## config.mk

```make
export PLATFORM = ihp-sg13g2
export DESIGN_NAME = l2_port_scheduler_flat
export DESIGN_NICKNAME = d
export VERILOG_FILES = /design/src/rtl/l2_port_scheduler_if.sv /design/src/rtl/l2_port_scheduler.sv /design/src/flat_wrapper.sv
export SDC_FILE = /design/constraint.sdc
export NUM_CORES = 1
export LEC_CHECK = 0
export ABC_CLOCK_PERIOD_IN_PS = 1150
export BUFFER_PORTS_ARGS = -buffer_cell sg13g2_buf_2
export CORE_AREA = 18 18 452 455
export CTS_CLUSTER_SIZE = 8
export DETAILED_ROUTE_END_ITERATION = 8
export DIE_AREA = 0 0 470 473
export SYNTH_ARGS = -nofsm -noshare
export SYNTH_HDL_FRONTEND = slang
export SYNTH_SLANG_ARGS = --single-unit
```

## constraint.sdc

```tcl
create_clock -name clk -period 1.15 [get_ports clk]
set_input_delay 0.23 -clock clk [delete_from_list [all_inputs] [get_ports clk]]
set_output_delay 0.23 -clock clk [all_outputs]
set_load 0.005 [all_outputs]
```

## src/rtl/l2_port_scheduler_if.sv

```systemverilog
// Cache-side and L2-side signal bundle for the shared L2 port scheduler.
// The slave modport is the scheduler; the master modport is the caches plus the L2 model.
interface l2_port_scheduler_if #(
  parameter int unsigned ADDR_W = 32,
  parameter int unsigned LINE_W = 256
);
  logic              i_read;
  logic [ADDR_W-1:0] i_addr;
  logic [LINE_W-1:0] i_rdata;
  logic              i_resp;
  logic              d_read;
  logic              d_write;
  logic [ADDR_W-1:0] d_addr;
  logic [LINE_W-1:0] d_wdata;
  logic [LINE_W-1:0] d_rdata;
  logic              d_resp;
  logic              l2_read;
  logic              l2_write;
  logic [ADDR_W-1:0] l2_addr;
  logic [LINE_W-1:0] l2_wdata;
  logic [LINE_W-1:0] l2_rdata;
  logic              l2_resp;
  logic              err_proto;
  logic              err_timeout;

  modport slave (
    input  i_read, i_addr, d_read, d_write, d_addr, d_wdata, l2_rdata, l2_resp,
    output i_rdata, i_resp, d_rdata, d_resp, l2_read, l2_write, l2_addr, l2_wdata,
           err_proto, err_timeout
  );

  modport master (
    output i_read, i_addr, d_read, d_write, d_addr, d_wdata, l2_rdata, l2_resp,
    input  i_rdata, i_resp, d_rdata, d_resp, l2_read, l2_write, l2_addr, l2_wdata,
           err_proto, err_timeout
  );
endinterface

```

## src/rtl/l2_port_scheduler.sv

```systemverilog
// Round-robin arbiter sharing one L2 line port between the I-cache and D-cache.
// The winning command is latched and held stable until L2 completes the transfer.
module l2_port_scheduler #(
  parameter int unsigned ADDR_W  = 32,
  parameter int unsigned LINE_W  = 256,
  parameter int unsigned TIMEOUT = 1023
) (
  input logic                clk,
  input logic                rst_n,
  l2_port_scheduler_if.slave bus
);

  localparam int unsigned WD_W = (TIMEOUT > 0) ? $clog2(TIMEOUT + 1) : 1;
  localparam logic [WD_W-1:0] WD_MAX  = WD_W'(TIMEOUT);
  localparam logic [WD_W-1:0] WD_LAST = WD_W'((TIMEOUT == 0) ? 0 : TIMEOUT - 1);

  typedef enum logic [1:0] {IDLE, BUSY_I, BUSY_D, RELEASE} state_t;

  state_t            state;
  logic              last_d;
  logic              l2_read_q;
  logic              l2_write_q;
  logic [ADDR_W-1:0] l2_addr_q;
  logic [LINE_W-1:0] l2_wdata_q;
  logic              proto_q;
  logic              timeout_q;
  logic [WD_W-1:0]   wd_q;

  logic i_req;
  logic d_req;
  logic grant_i;
  logic owner_req;

  assign i_req     = bus.i_read;
  assign d_req     = bus.d_read | bus.d_write;
  // I wins when alone, or on a tie when D owned the port last
  assign grant_i   = i_req & (~d_req | last_d);
  assign owner_req = (state == BUSY_I) ? i_req : d_req;

  always_ff @(posedge clk or negedge rst_n) begin
    if (!rst_n) begin
      state      <= IDLE;
      last_d     <= 1'b1;
      l2_read_q  <= 1'b0;
      l2_write_q <= 1'b0;
      l2_addr_q  <= '0;
      l2_wdata_q <= '0;
      proto_q    <= 1'b0;
      timeout_q  <= 1'b0;
      wd_q       <= '0;
    end else begin
      case (state)
        IDLE: begin
          if (bus.d_read && bus.d_write) proto_q <= 1'b1;
          if (grant_i) begin
            state      <= BUSY_I;
            last_d     <= 1'b0;
            l2_read_q  <= 1'b1;
            l2_write_q <= 1'b0;
            l2_addr_q  <= bus.i_addr;
            wd_q       <= '0;
          end else if (d_req) begin
            state      <= BUSY_D;
            last_d     <= 1'b1;
            l2_read_q  <= ~bus.d_write;
            l2_write_q <= bus.d_write;
            l2_addr_q  <= bus.d_addr;
            l2_wdata_q <= bus.d_wdata;
            wd_q       <= '0;
          end
        end
        BUSY_I, BUSY_D: begin
          // Watchdog only flags; the transfer still waits for l2_resp
          if (TIMEOUT != 0) begin
            if (wd_q != WD_MAX)  wd_q <= wd_q + 1'b1;
            if (wd_q == WD_LAST) timeout_q <= 1'b1;
          end
          if (bus.l2_resp) begin
            l2_read_q  <= 1'b0;
            l2_write_q <= 1'b0;
            state      <= RELEASE;
          end else if (!owner_req) begin
            proto_q <= 1'b1;
          end
        end
        RELEASE: state <= IDLE;
        default: state <= IDLE;
      endcase
    end
  end

  assign bus.l2_read     = l2_read_q;
  assign bus.l2_write    = l2_write_q;
  assign bus.l2_addr     = l2_addr_q;
  assign bus.l2_wdata    = l2_wdata_q;
  assign bus.err_proto   = proto_q;
  assign bus.err_timeout = timeout_q;

  // Completion is forwarded in the same cycle; rdata is qualified by resp
  assign bus.i_resp  = (state == BUSY_I) & bus.l2_resp;
  assign bus.d_resp  = (state == BUSY_D) & bus.l2_resp;
  assign bus.i_rdata = bus.l2_rdata;
  assign bus.d_rdata = bus.l2_rdata;

endmodule

```

## src/flat_wrapper.sv

```systemverilog
// flat-port wrapper written by rule: the top's interface ports become plain ports
module l2_port_scheduler_flat 
#(
  parameter int unsigned ADDR_W  = 32,
  parameter int unsigned LINE_W  = 256,
  parameter int unsigned TIMEOUT = 1023
)
  (clk, rst_n, bus_i_read, bus_i_addr, bus_d_read, bus_d_write, bus_d_addr, bus_d_wdata, bus_l2_rdata, bus_l2_resp, bus_i_rdata, bus_i_resp, bus_d_rdata, bus_d_resp, bus_l2_read, bus_l2_write, bus_l2_addr, bus_l2_wdata, bus_err_proto, bus_err_timeout);
  l2_port_scheduler_if #(.ADDR_W(ADDR_W), .LINE_W(LINE_W)) bus_i ();
  input logic clk;
  input logic rst_n;
  input wire logic [$bits(bus_i.i_read)-1:0] bus_i_read;
  input wire logic [$bits(bus_i.i_addr)-1:0] bus_i_addr;
  input wire logic [$bits(bus_i.d_read)-1:0] bus_d_read;
  input wire logic [$bits(bus_i.d_write)-1:0] bus_d_write;
  input wire logic [$bits(bus_i.d_addr)-1:0] bus_d_addr;
  input wire logic [$bits(bus_i.d_wdata)-1:0] bus_d_wdata;
  input wire logic [$bits(bus_i.l2_rdata)-1:0] bus_l2_rdata;
  input wire logic [$bits(bus_i.l2_resp)-1:0] bus_l2_resp;
  output wire logic [$bits(bus_i.i_rdata)-1:0] bus_i_rdata;
  output wire logic [$bits(bus_i.i_resp)-1:0] bus_i_resp;
  output wire logic [$bits(bus_i.d_rdata)-1:0] bus_d_rdata;
  output wire logic [$bits(bus_i.d_resp)-1:0] bus_d_resp;
  output wire logic [$bits(bus_i.l2_read)-1:0] bus_l2_read;
  output wire logic [$bits(bus_i.l2_write)-1:0] bus_l2_write;
  output wire logic [$bits(bus_i.l2_addr)-1:0] bus_l2_addr;
  output wire logic [$bits(bus_i.l2_wdata)-1:0] bus_l2_wdata;
  output wire logic [$bits(bus_i.err_proto)-1:0] bus_err_proto;
  output wire logic [$bits(bus_i.err_timeout)-1:0] bus_err_timeout;
  assign bus_i.i_read = bus_i_read;
  assign bus_i.i_addr = bus_i_addr;
  assign bus_i.d_read = bus_d_read;
  assign bus_i.d_write = bus_d_write;
  assign bus_i.d_addr = bus_d_addr;
  assign bus_i.d_wdata = bus_d_wdata;
  assign bus_i.l2_rdata = bus_l2_rdata;
  assign bus_i.l2_resp = bus_l2_resp;
  assign bus_i_rdata = bus_i.i_rdata;
  assign bus_i_resp = bus_i.i_resp;
  assign bus_d_rdata = bus_i.d_rdata;
  assign bus_d_resp = bus_i.d_resp;
  assign bus_l2_read = bus_i.l2_read;
  assign bus_l2_write = bus_i.l2_write;
  assign bus_l2_addr = bus_i.l2_addr;
  assign bus_l2_wdata = bus_i.l2_wdata;
  assign bus_err_proto = bus_i.err_proto;
  assign bus_err_timeout = bus_i.err_timeout;
  l2_port_scheduler #(.ADDR_W(ADDR_W), .LINE_W(LINE_W), .TIMEOUT(TIMEOUT)) u_core (.clk(clk), .rst_n(rst_n), .bus(bus_i));
endmodule
```

==> results of run 1 <==
==> stage by stage <==
step                      utilization (%)  instance area (um^2)  total power [mW]  setup WS (ns)  std cells
after floorplan                         -                 26400              30.3          0.107       1268
after global placement               15.7                 29500              36.7         -0.219       1483
after detailed placement             15.7                 29500              36.9         -0.347       1486
after CTS                            17.2                 32500              47.4        -0.0551       1546
final                                17.8                 33600              48.1         0.0142       1584
after global routing                 17.8                 33600              50.0         -0.158       1584
==> cell usage in the layout (no fill, tap or decap), types with 4 or more instances in the layout <==
cell type,n
buf_8,44
buf_16,91
a21oi_1,9
dlygate4sd3_1,19
inv_1,6
nor2_1,9
buf_1,63
a22oi_1,4
dfrbpq_2,4
buf_4,12
buf_2,644
nand2_1,4
nand3_1,7
o21ai_1,10
dfrbpq_1,301
mux2_1,320
==> timing repair <==
| action | CTS | global route |
|---|---|---|
| gates resized for setup | 68 | 56 |
| setup buffers | 9 | 20 |
| pin swaps | 4 | 4 |
| endpoints found under the setup margin | 198 | 295 |
| hold buffers | 0 | 19 |
| endpoints found under the hold margin | 0 | 19 |
==> layer usage <==
layer	GRT usage, %	up-vias
Metal3	11.8	361
Metal5	1.27	-
Metal2	11.3	5064
Metal1	-	4599
Metal4	1.06	161
==> state kept, by name, indices dropped and copies added, names as in the netlist <==
signal                  flops
u_core.state                2
u_core.bus.l2_addr         32
u_core.bus.l2_read          1
u_core.bus.l2_wdata       256
u_core.wd_q                10
u_core.last_d               1
u_core.bus.err_proto        1
u_core.bus.err_timeout      1
u_core.bus.l2_write         1
==> cells by family after synthesis <==
family	after synthesis
flip-flops	305
buffers and inverters	566
AO/OA/AOI/OAI	29
XOR/XNOR	3
multiplexers	322
AND/OR/NAND/NOR	43
==> power groups by stage <==
stage / Combinational, mW / Clock (mW) / Sequential, mW
6_report: 15.0 / 9.57 / 23.5
5_1_grt: 15.9 / 10.0 / 24.0
2_1_floorplan: 7.10 / 0 / 23.2
3_3_place_gp: 13.1 / 0 / 23.6
3_5_place_dp: 13.3 / 0 / 23.6
4_1_cts: 14.2 / 9.66 / 23.6
==> how the worst max path moves through the flow <==
stage | from | endpoint | slack, ns | depth (start not counted)
after CTS | u_core.state[1] | u_core.bus.l2_wdata[206] | -0.06 | 8
after global placement | bus_d_read | u_core.bus.l2_wdata[210] | -0.22 | 8
after floorplan | u_core.state[1] | u_core.wd_q[0] | 0.11 | 7
after global routing | u_core.state[1] | u_core.bus.l2_wdata[45] | -0.16 | 8
after detailed placement | bus_d_read | u_core.bus.l2_wdata[8] | -0.35 | 9
final | u_core.state[1] | u_core.bus.l2_wdata[67] | 0.01 | 8
==> worst reg2reg max path: cells and delay by family, from the launching register on <==
kind,cells,stage delay (ns)
buf+inv,4,0.41
simple gates,2,0.15
compound gates,1,0.11
mux,1,0.15
flops,1,0.20
==> final cells by class <==
cell class              count  area (um^2)  area share (%)
clock buffers              50         2250            6.69
repair buffers            823         9700            28.9
inverters                   8         54.4           0.162
multi-input cells         397         6620            19.7
flip-flops and latches    305        14900            44.5
clock inverters             1         10.9          0.0324
==> metrics, run 1 <==
Tcrit/Tclk final 98.8%; Antenna Cells 0; RSZ-0062 raised after global routing true; crit-path max cell delay 0.20 ns; Metal4 WL 4780 um; CP Class reg -> reg; Vias/cell 6.43; Syn Area/Cell 20.8 um^2; Worst-Margin Slew 0.255 ns; pin count of the biggest net entering global routing 9; critical path, cell by cell nor2_2 > nand2_2 > a21oi_2 > buf_16 > buf_16 > buf_16 > buf_1 > mux2_1; most used cell, CP buf_16; worst hold path type in -> reg; Yosys cell types 34; Initial DRC Count 477; Simple-Gate Fraction of Synth Area 1.52%; Layout area overhead 27.1%; Root Buffer buf_16; DPL Wire Length 102000 um; Slew Limit Fails 0; vias in the first global route 11200; Pleak 10000 nW; # Taps 0; # DRC 0; Routed Metal2 length 46700 um; Net Sw Frac 22.0%; worst reg2reg path startpoint u_core.state[1]; fin crit period 1.14 ns; Synthesis Warnings 1; die height 473 um; Seq/Total Area, Yosys 56.5%; Die Width 470 um; maximum VDD drop 20600 uV; Min-Delay Endpoint u_core.bus.l2_wdata[59]; Setup crit end kind register; final hold vios 0; WHS Path Cells 2; Pre-Repair DR Iteration Count 4; ys flop type dfrbpq_1; Top delay family on crit path buffers and inverters; Critical R2R Capture u_core.bus.l2_wdata[67]; Syn Nets 1850; commonest cells in the synthesized netlist buf_1, mux2_1, dfrbpq_1, buf_8, o21ai_1; wire per inst 73.1 um; Clock transition at path regs 0.03 ns; portion of netlist area occupied by mux cells 22.1%; final setup violation count 0; core area 0.188 mm^2; Worst Path Required 1.32 ns; skew final 0.0109 ns; Clock Sinks 305; FP Rows 115; HP Start bus_d_wdata[59]; Cells after Synth 1268; largest family of logic cells by synthesized area multiplexers; status finished clean; fmax 880 MHz; share of the synthesized area in the top cell type 56.5%; Inserted Clock Buffers 48; H-tree depth 3; sequential power share 49.0%; Hold WS 0.132 ns; Routability Congestion 0.639; internal power 37.5 mW; I/O pin total 1388; Fillers 13100; initial antenna violation count 1; Clock power frac 19.9%; clk buf depth 3; layout net count 2165; top sig layer Metal5; total of max-cap violations 0; die area 0.222 mm^2; XOR/XNOR Fraction of Synth Area 0.165%; critical path fanouts, max 8; number of port buffers 619; Routed WL 116000 um; GRT Util Overall 6.40%; DRT antenna net count 0; pins over their fanout limit 0; worst skew pair latency 0.29 ns; via count 10200; worst reg-to-reg setup slack 0.01 ns; initial cell density of the core 14.0%; Fin Setup TNS 0 ns; Synth area leader dfrbpq_1; cell area after synthesis 0.0264 mm^2; Metal3 WL post-DR 58300 um; Worst setup SP type register; total global routing overflow 0; r2r worst-path depth 8; top-count cell post-synth buf_1; CTS tree built; Synth Register Bits 305; switching power of the nets 10.6 mW; CP bufs+invs 4; worst-path cell with the longest stage delay dfrbpq_2; compound-gate portion of the synthesized area 1.13%; share of cells above drive strength 1 51.3%; first-pass GRT wire length 142000 um; PD cells 1430 mW/mm^2; top cells by area, synth dfrbpq_1, mux2_1, buf_1, buf_8, buf_16; Data arrival, critical path 1.30 ns; Comb power frac 31.1%; max_slew headroom 89.8%
No activity file was read; power rests on OpenSTA's default activity.
==> inputs of run 2 (changes only) <==
==> constraint.sdc (replaced) <==
create_clock -name clk -period 1.15 [get_ports clk]
set_input_delay 0.23 -clock clk [delete_from_list [all_inputs] [get_ports clk]]
set_output_delay 0.23 -clock clk [all_outputs]
set_load 0.01 [all_outputs]
==> run 2 against run 1 <==
The flow now finishes with violations (negative setup slack). Critical path depth is the same. First-iteration DRC count shrank 11%. Global-route usage shrank 0.057 points. Via count shrank 0.47%. Combinational power grew 5%. Worst hold slack lost 0.0026 ns. Final cell count shrank 0.95%. Sequential cell count is the same. Design area shrank 1.1%. Clock skew grew 0.00064 ns. Non-clock buffer count shrank 15. Largest cell class unchanged. Largest power group unchanged.
==> metrics, run 2 (synthesis results as in run 1) <==
setup slack after layout -0.0208 ns; Inserted Clock Buffers 48; Routability Congestion 0.640; share of cells above drive strength 1 50.7%; layout net count 2150; initial cell density of the core 14.0%; skew final 0.0115 ns; Pleak 10000 nW; Critical R2R Capture u_core.wd_q[2]; total of max-cap violations 0; core area 0.188 mm^2; Min-Delay Endpoint u_core.bus.l2_wdata[240]; RSZ-0062 raised after global routing true; fin crit period 1.17 ns; max FFs per register 256; routing usage on Metal2 11.1%; failing checks negative setup slack; Layout area overhead 25.6%; status finished, violations left; FP Rows 115; worst-path cell with the longest stage delay dfrbpq_2; Placed Area 0.0292 mm^2; fmax 854 MHz; most used cell, CP buf_1; Slew Limit Fails 0; worst hold path type in -> reg; GR Util Metal3 11.8%; crit-path max cell delay 0.20 ns; number of port buffers 619; final hold vios 0; Place WS -0.205 ns; GRT Max-Usage Layer Metal3; critical path fanouts, max 5; WHS Path Cells 2; Die Width 470 um; initial antenna violation count 3; H-tree depth 3; final setup violation count 1; Routed WL 115000 um; Metal4 WL 4750 um; Top delay family on crit path buffers and inverters; max_slew headroom 90.9%; CTS tree built; DRT antenna net count 0; Routed Metal2 length 46300 um; critical path, cell by cell buf_8 > buf_1 > xor2_1 > buf_2 > buf_1 > and3_1 > a22oi_1 > o21ai_1; pin count of the biggest net entering global routing 9; worst reg-to-reg setup slack -0.02 ns; Worst-Margin Slew 0.228 ns; Final Instance Area 0.0332 mm^2; Clock transition at path regs 0.02 ns; CP Class reg -> reg; Vias/cell 6.46; Worst Path Required 1.30 ns; Fillers 13200; Pre-Repair DR Iteration Count 4; die height 473 um; Layout Utilization 17.6%; clk buf depth 3; # Taps 0; worst reg2reg path startpoint u_core.state[1]; Metal3 WL post-DR 58000 um; GRT Util Overall 6.35%; most frequent cells in the layout buf_2, mux2_1, dfrbpq_1; die area 0.222 mm^2; wire per inst 73.4 um; Root Buffer buf_16; commonest non-fill, non-tap cell in the layout buf_2; Metal4 Usage GRT 1.04%; Worst setup SP type register; maximum VDD drop 16500 uV; Tcrit/Tclk final 102%; Data arrival, critical path 1.32 ns; PD cells 1470 mW/mm^2; via count 10100; I/O pin total 1388; HP Start bus_d_wdata[240]; DPL Wire Length 102000 um; Antenna Cells 0; total global routing overflow 0; vias in the first global route 11100; # DRC 0; Setup crit end kind register; pins over their fanout limit 0; r2r worst-path depth 8; Clock Sinks 305; worst skew pair latency 0.29 ns; CP bufs+invs 4; first-pass GRT wire length 141000 um; Initial DRC Count 423
==> run 2: cell types whose count changed in the layout (fill, tap and decap cells not counted), moves of 3 or more <==
cell	before	now
buf_2	644	647
buf_4	12	6
dlygate4sd3_1	19	15
buf_8	44	33
buf_1	63	66
==> run 2: routing by layer <==
metal   share of wire [%]  up-vias
Metal4                4.1      177
Metal5                5.3        -
Metal1                  -     4569
Metal3                 50      369
Metal2                 40     5022
==> run 2: final cells by class <==
class | count | area [um^2] | area share (%)
clock inverters | 1 | 10.9 | 0.0328
multi-input cells | 397 | 6610 | 19.9
repair buffers | 808 | 9340 | 28.1
inverters | 8 | 49.0 | 0.148
flip-flops and latches | 305 | 14900 | 45.0
clock buffers | 50 | 2250 | 6.77
==> run 2: where the power goes <==
part           switching, mW  internal [mW]
registers               1.89           21.6
logic                   6.28           9.54
clock network           3.26           6.27
total                   11.4           37.4
==> run 2: worst register-to-register path: cells and delay by family, from the launching register on <==
family | cells | stage delay [ns]
AND/OR/NAND/NOR | 1 | 0.13
flip-flops | 1 | 0.20
AO/OA/AOI/OAI | 2 | 0.15
buffers and inverters | 4 | 0.38
XOR/XNOR | 1 | 0.18
==> run 2: what timing repair did <==
item / 4_1_cts / 5_1_grt
gates cloned: 0 / 0
gates resized for setup: 43 / 68
hold buffers: 0 / 15
setup buffers: 5 / 22
endpoints found under the setup margin: 175 / 254
hold endpoints to repair: 0 / 15
pin swaps: 4 / 4
==> run 2: worst max path at each step <==
stage	startpoint	endpoint	slack, ns	cells past startpoint
final	u_core.state[1]	u_core.wd_q[2]	-0.02	8
after detailed placement	bus_d_read	u_core.bus.l2_wdata[255]	-0.21	8
after floorplan	u_core.state[1]	u_core.wd_q[0]	0.11	7
after global placement	bus_d_read	u_core.bus.l2_wdata[213]	-0.22	8
after global routing	u_core.state[1]	u_core.bus.l2_wdata[62]	-0.14	8
after CTS	u_core.state[1]	u_core.bus.l2_wdata[204]	-0.07	8
==> run 2: metrics by stage <==
step	hold slack, ns	TNS [ns]	cells	power (mW)
5_1_grt	0.0000327	-19.51	1569	50.8
4_1_cts	0.0373	-3.51	1533	47.8
2_1_floorplan	0.263	0	1268	31.4
6_report	0.129	-0.0208	1569	48.9
3_3_place_gp	0.276	-43.64	1476	37.5
3_5_place_dp	0.295	-36.67	1477	37.7
==> inputs of run 3 (changes only) <==
CORE_AREA = 18 18 456 459   (was 18 18 452 455)
DIE_AREA = 0 0 474 477   (was 0 0 470 473)
==> run 3 against run 2 <==
The flow now finishes without violations. Worst hold slack improved by 0.0063 ns. Clock power increased by 1%. Sequential cell count unchanged. Power increased by 2.3%. Core utilization decreased by 0.46 points. Critical path type unchanged. Largest cell class unchanged.
==> metrics, run 3 (synthesis results as in run 1) <==
critical path fanouts, max 8; Tot Pwr 50.0 mW; Routability Congestion 0.609; Worst Path Required 1.31 ns; Layout area overhead 24.7%; vias in the first global route 11200; Antenna Cells 0; Pre-Repair DR Iteration Count 5; CTS tree built; HP Start bus_d_wdata[25]; worst hold path type in -> reg; fin crit period 1.15 ns; max FFs per register 256; Metal3 WL post-DR 55900 um; Fin Setup TNS 0 ns; I/O pin total 1388; # DRC 0; Clock transition at path regs 0.02 ns; Clock Sinks 305; Root Buffer buf_16; clk buf depth 3; total of max-cap violations 0; worst reg2reg path startpoint u_core.state[0]; CP Class reg -> reg; pins over their fanout limit 0; multi-input logic area 0.00662 mm^2; skew final 0.0198 ns; Vias/cell 6.64; Routed Metal2 length 56600 um; Setup crit end kind register; crit-path max cell delay 0.19 ns; crit path from u_core.state[0]; top sig layer Metal5; # Taps 0; most used cell, CP buf_16; CP bufs+invs 4; Die Width 474 um; core area 0.192 mm^2; wire per inst 79.0 um; via count 10300; PD cells 1520 mW/mm^2; FP Rows 116; Worst setup SP type register; Metal4 WL 6220 um; Worst-Margin Slew 0.268 ns; number of port buffers 619; Fillers 13600; layout net count 2136; commonest non-fill, non-tap cell in the layout buf_2; H-tree depth 3; max_slew headroom 89.3%; DPL Wire Length 108000 um; Inserted Clock Buffers 48; worst skew pair latency 0.29 ns; share of cells above drive strength 1 51.4%; first-pass GRT wire length 150000 um; total global routing overflow 0; critical path, cell by cell nor2_2 > nand2_2 > a21oi_2 > buf_8 > buf_16 > buf_16 > buf_16 > mux2_1; final hold vios 0; die area 0.226 mm^2; DRT antenna net count 0; GRT Util Overall 6.67%; initial antenna violation count 1; die height 477 um; RSZ-0062 raised after global routing true; final setup violation count 0; pin count of the biggest net entering global routing 9; Tcrit/Tclk final 99.7%; Pleak 10200 nW; initial cell density of the core 13.8%; worst-path cell with the longest stage delay dfrbpq_2; Data arrival, critical path 1.30 ns; Routed WL 123000 um; Reg area 0.0149 mm^2; fmax 873 MHz; status finished clean; most frequent cells in the layout buf_2, mux2_1, dfrbpq_1; maximum VDD drop 18000 uV; Top delay family on crit path buffers and inverters; Layout Utilization 17.2%; Slew Limit Fails 0; Initial DRC Count 605
## run 3: cell types whose count changed in the layout (fill, tap and decap cells not counted), sizes merged
cell,previous run,this run
buf,843,840
dlygate4sd3,15,3
inv,9,12
## run 3: path summary, 6_finish.rpt
kind	to	slack (ns)	cells past startpoint
min in group asynchronous	u_core.bus.l2_wdata[158]	0.21	1
hold reg to reg	u_core.last_d	0.29	2
hold / removal	u_core.bus.l2_wdata[25]	0.14	2
max in group asynchronous	u_core.bus.l2_wdata[122]	0.33	5
setup / recovery	u_core.bus.l2_wdata[53]	0.004	8
setup reg to reg	u_core.bus.l2_wdata[53]	0.004	8
## run 3: repair_timing
action,CTS,global route
endpoints found under the hold margin,0,3
pin swaps,4,3
setup buffers,11,12
hold buffers,0,3
resized for setup,43,49
cloned,0,0
endpoints found under the setup margin,68,207
## run 3: final cells by class
| cell class | instances | share of cell area, % |
|---|---|---|
| multi-input cells | 397 | 20.1 |
| clock inverters | 4 | 0.0826 |
| flip-flops and latches | 305 | 45.4 |
| inverters | 8 | 0.154 |
| repair buffers | 794 | 27.5 |
| clock buffers | 49 | 6.75 |
## run 3: worst register-to-register path: cells and delay by family (launching register included)
kind,cells,stage delay (ns)
mux,1,0.15
buf+inv,4,0.40
flops,1,0.19
simple gates,2,0.17
compound gates,1,0.11
## run 3: power by group
group | internal [mW] | switching [mW] | total (mW)
registers | 21.6 | 2.00 | 23.6
logic | 9.47 | 7.24 | 16.7
clock network | 6.22 | 3.43 | 9.65
## run 3: layer usage
layer   global-route usage [%]  vias to the layer above
Metal1                       -                     4557
Metal2                    13.7                     5192
Metal4                    1.38                      114
Metal3                    11.0                      470
Metal5                   0.865                        -
## run 3: metrics by stage
| step | instances | cell area, um^2 | hold slack, ns | setup WS [ns] |
|---|---|---|---|---|
| global route | 1557 | 32900 | 0.00295 | -0.0923 |
| CTS | 1544 | 32200 | 0.00896 | -0.0504 |
| finish | 1557 | 32900 | 0.136 | 0.00399 |
| detailed placement | 1480 | 29400 | 0.282 | -0.340 |
| global placement | 1476 | 29400 | 0.277 | -0.232 |
| floorplan | 1268 | 26400 | 0.263 | 0.107 |
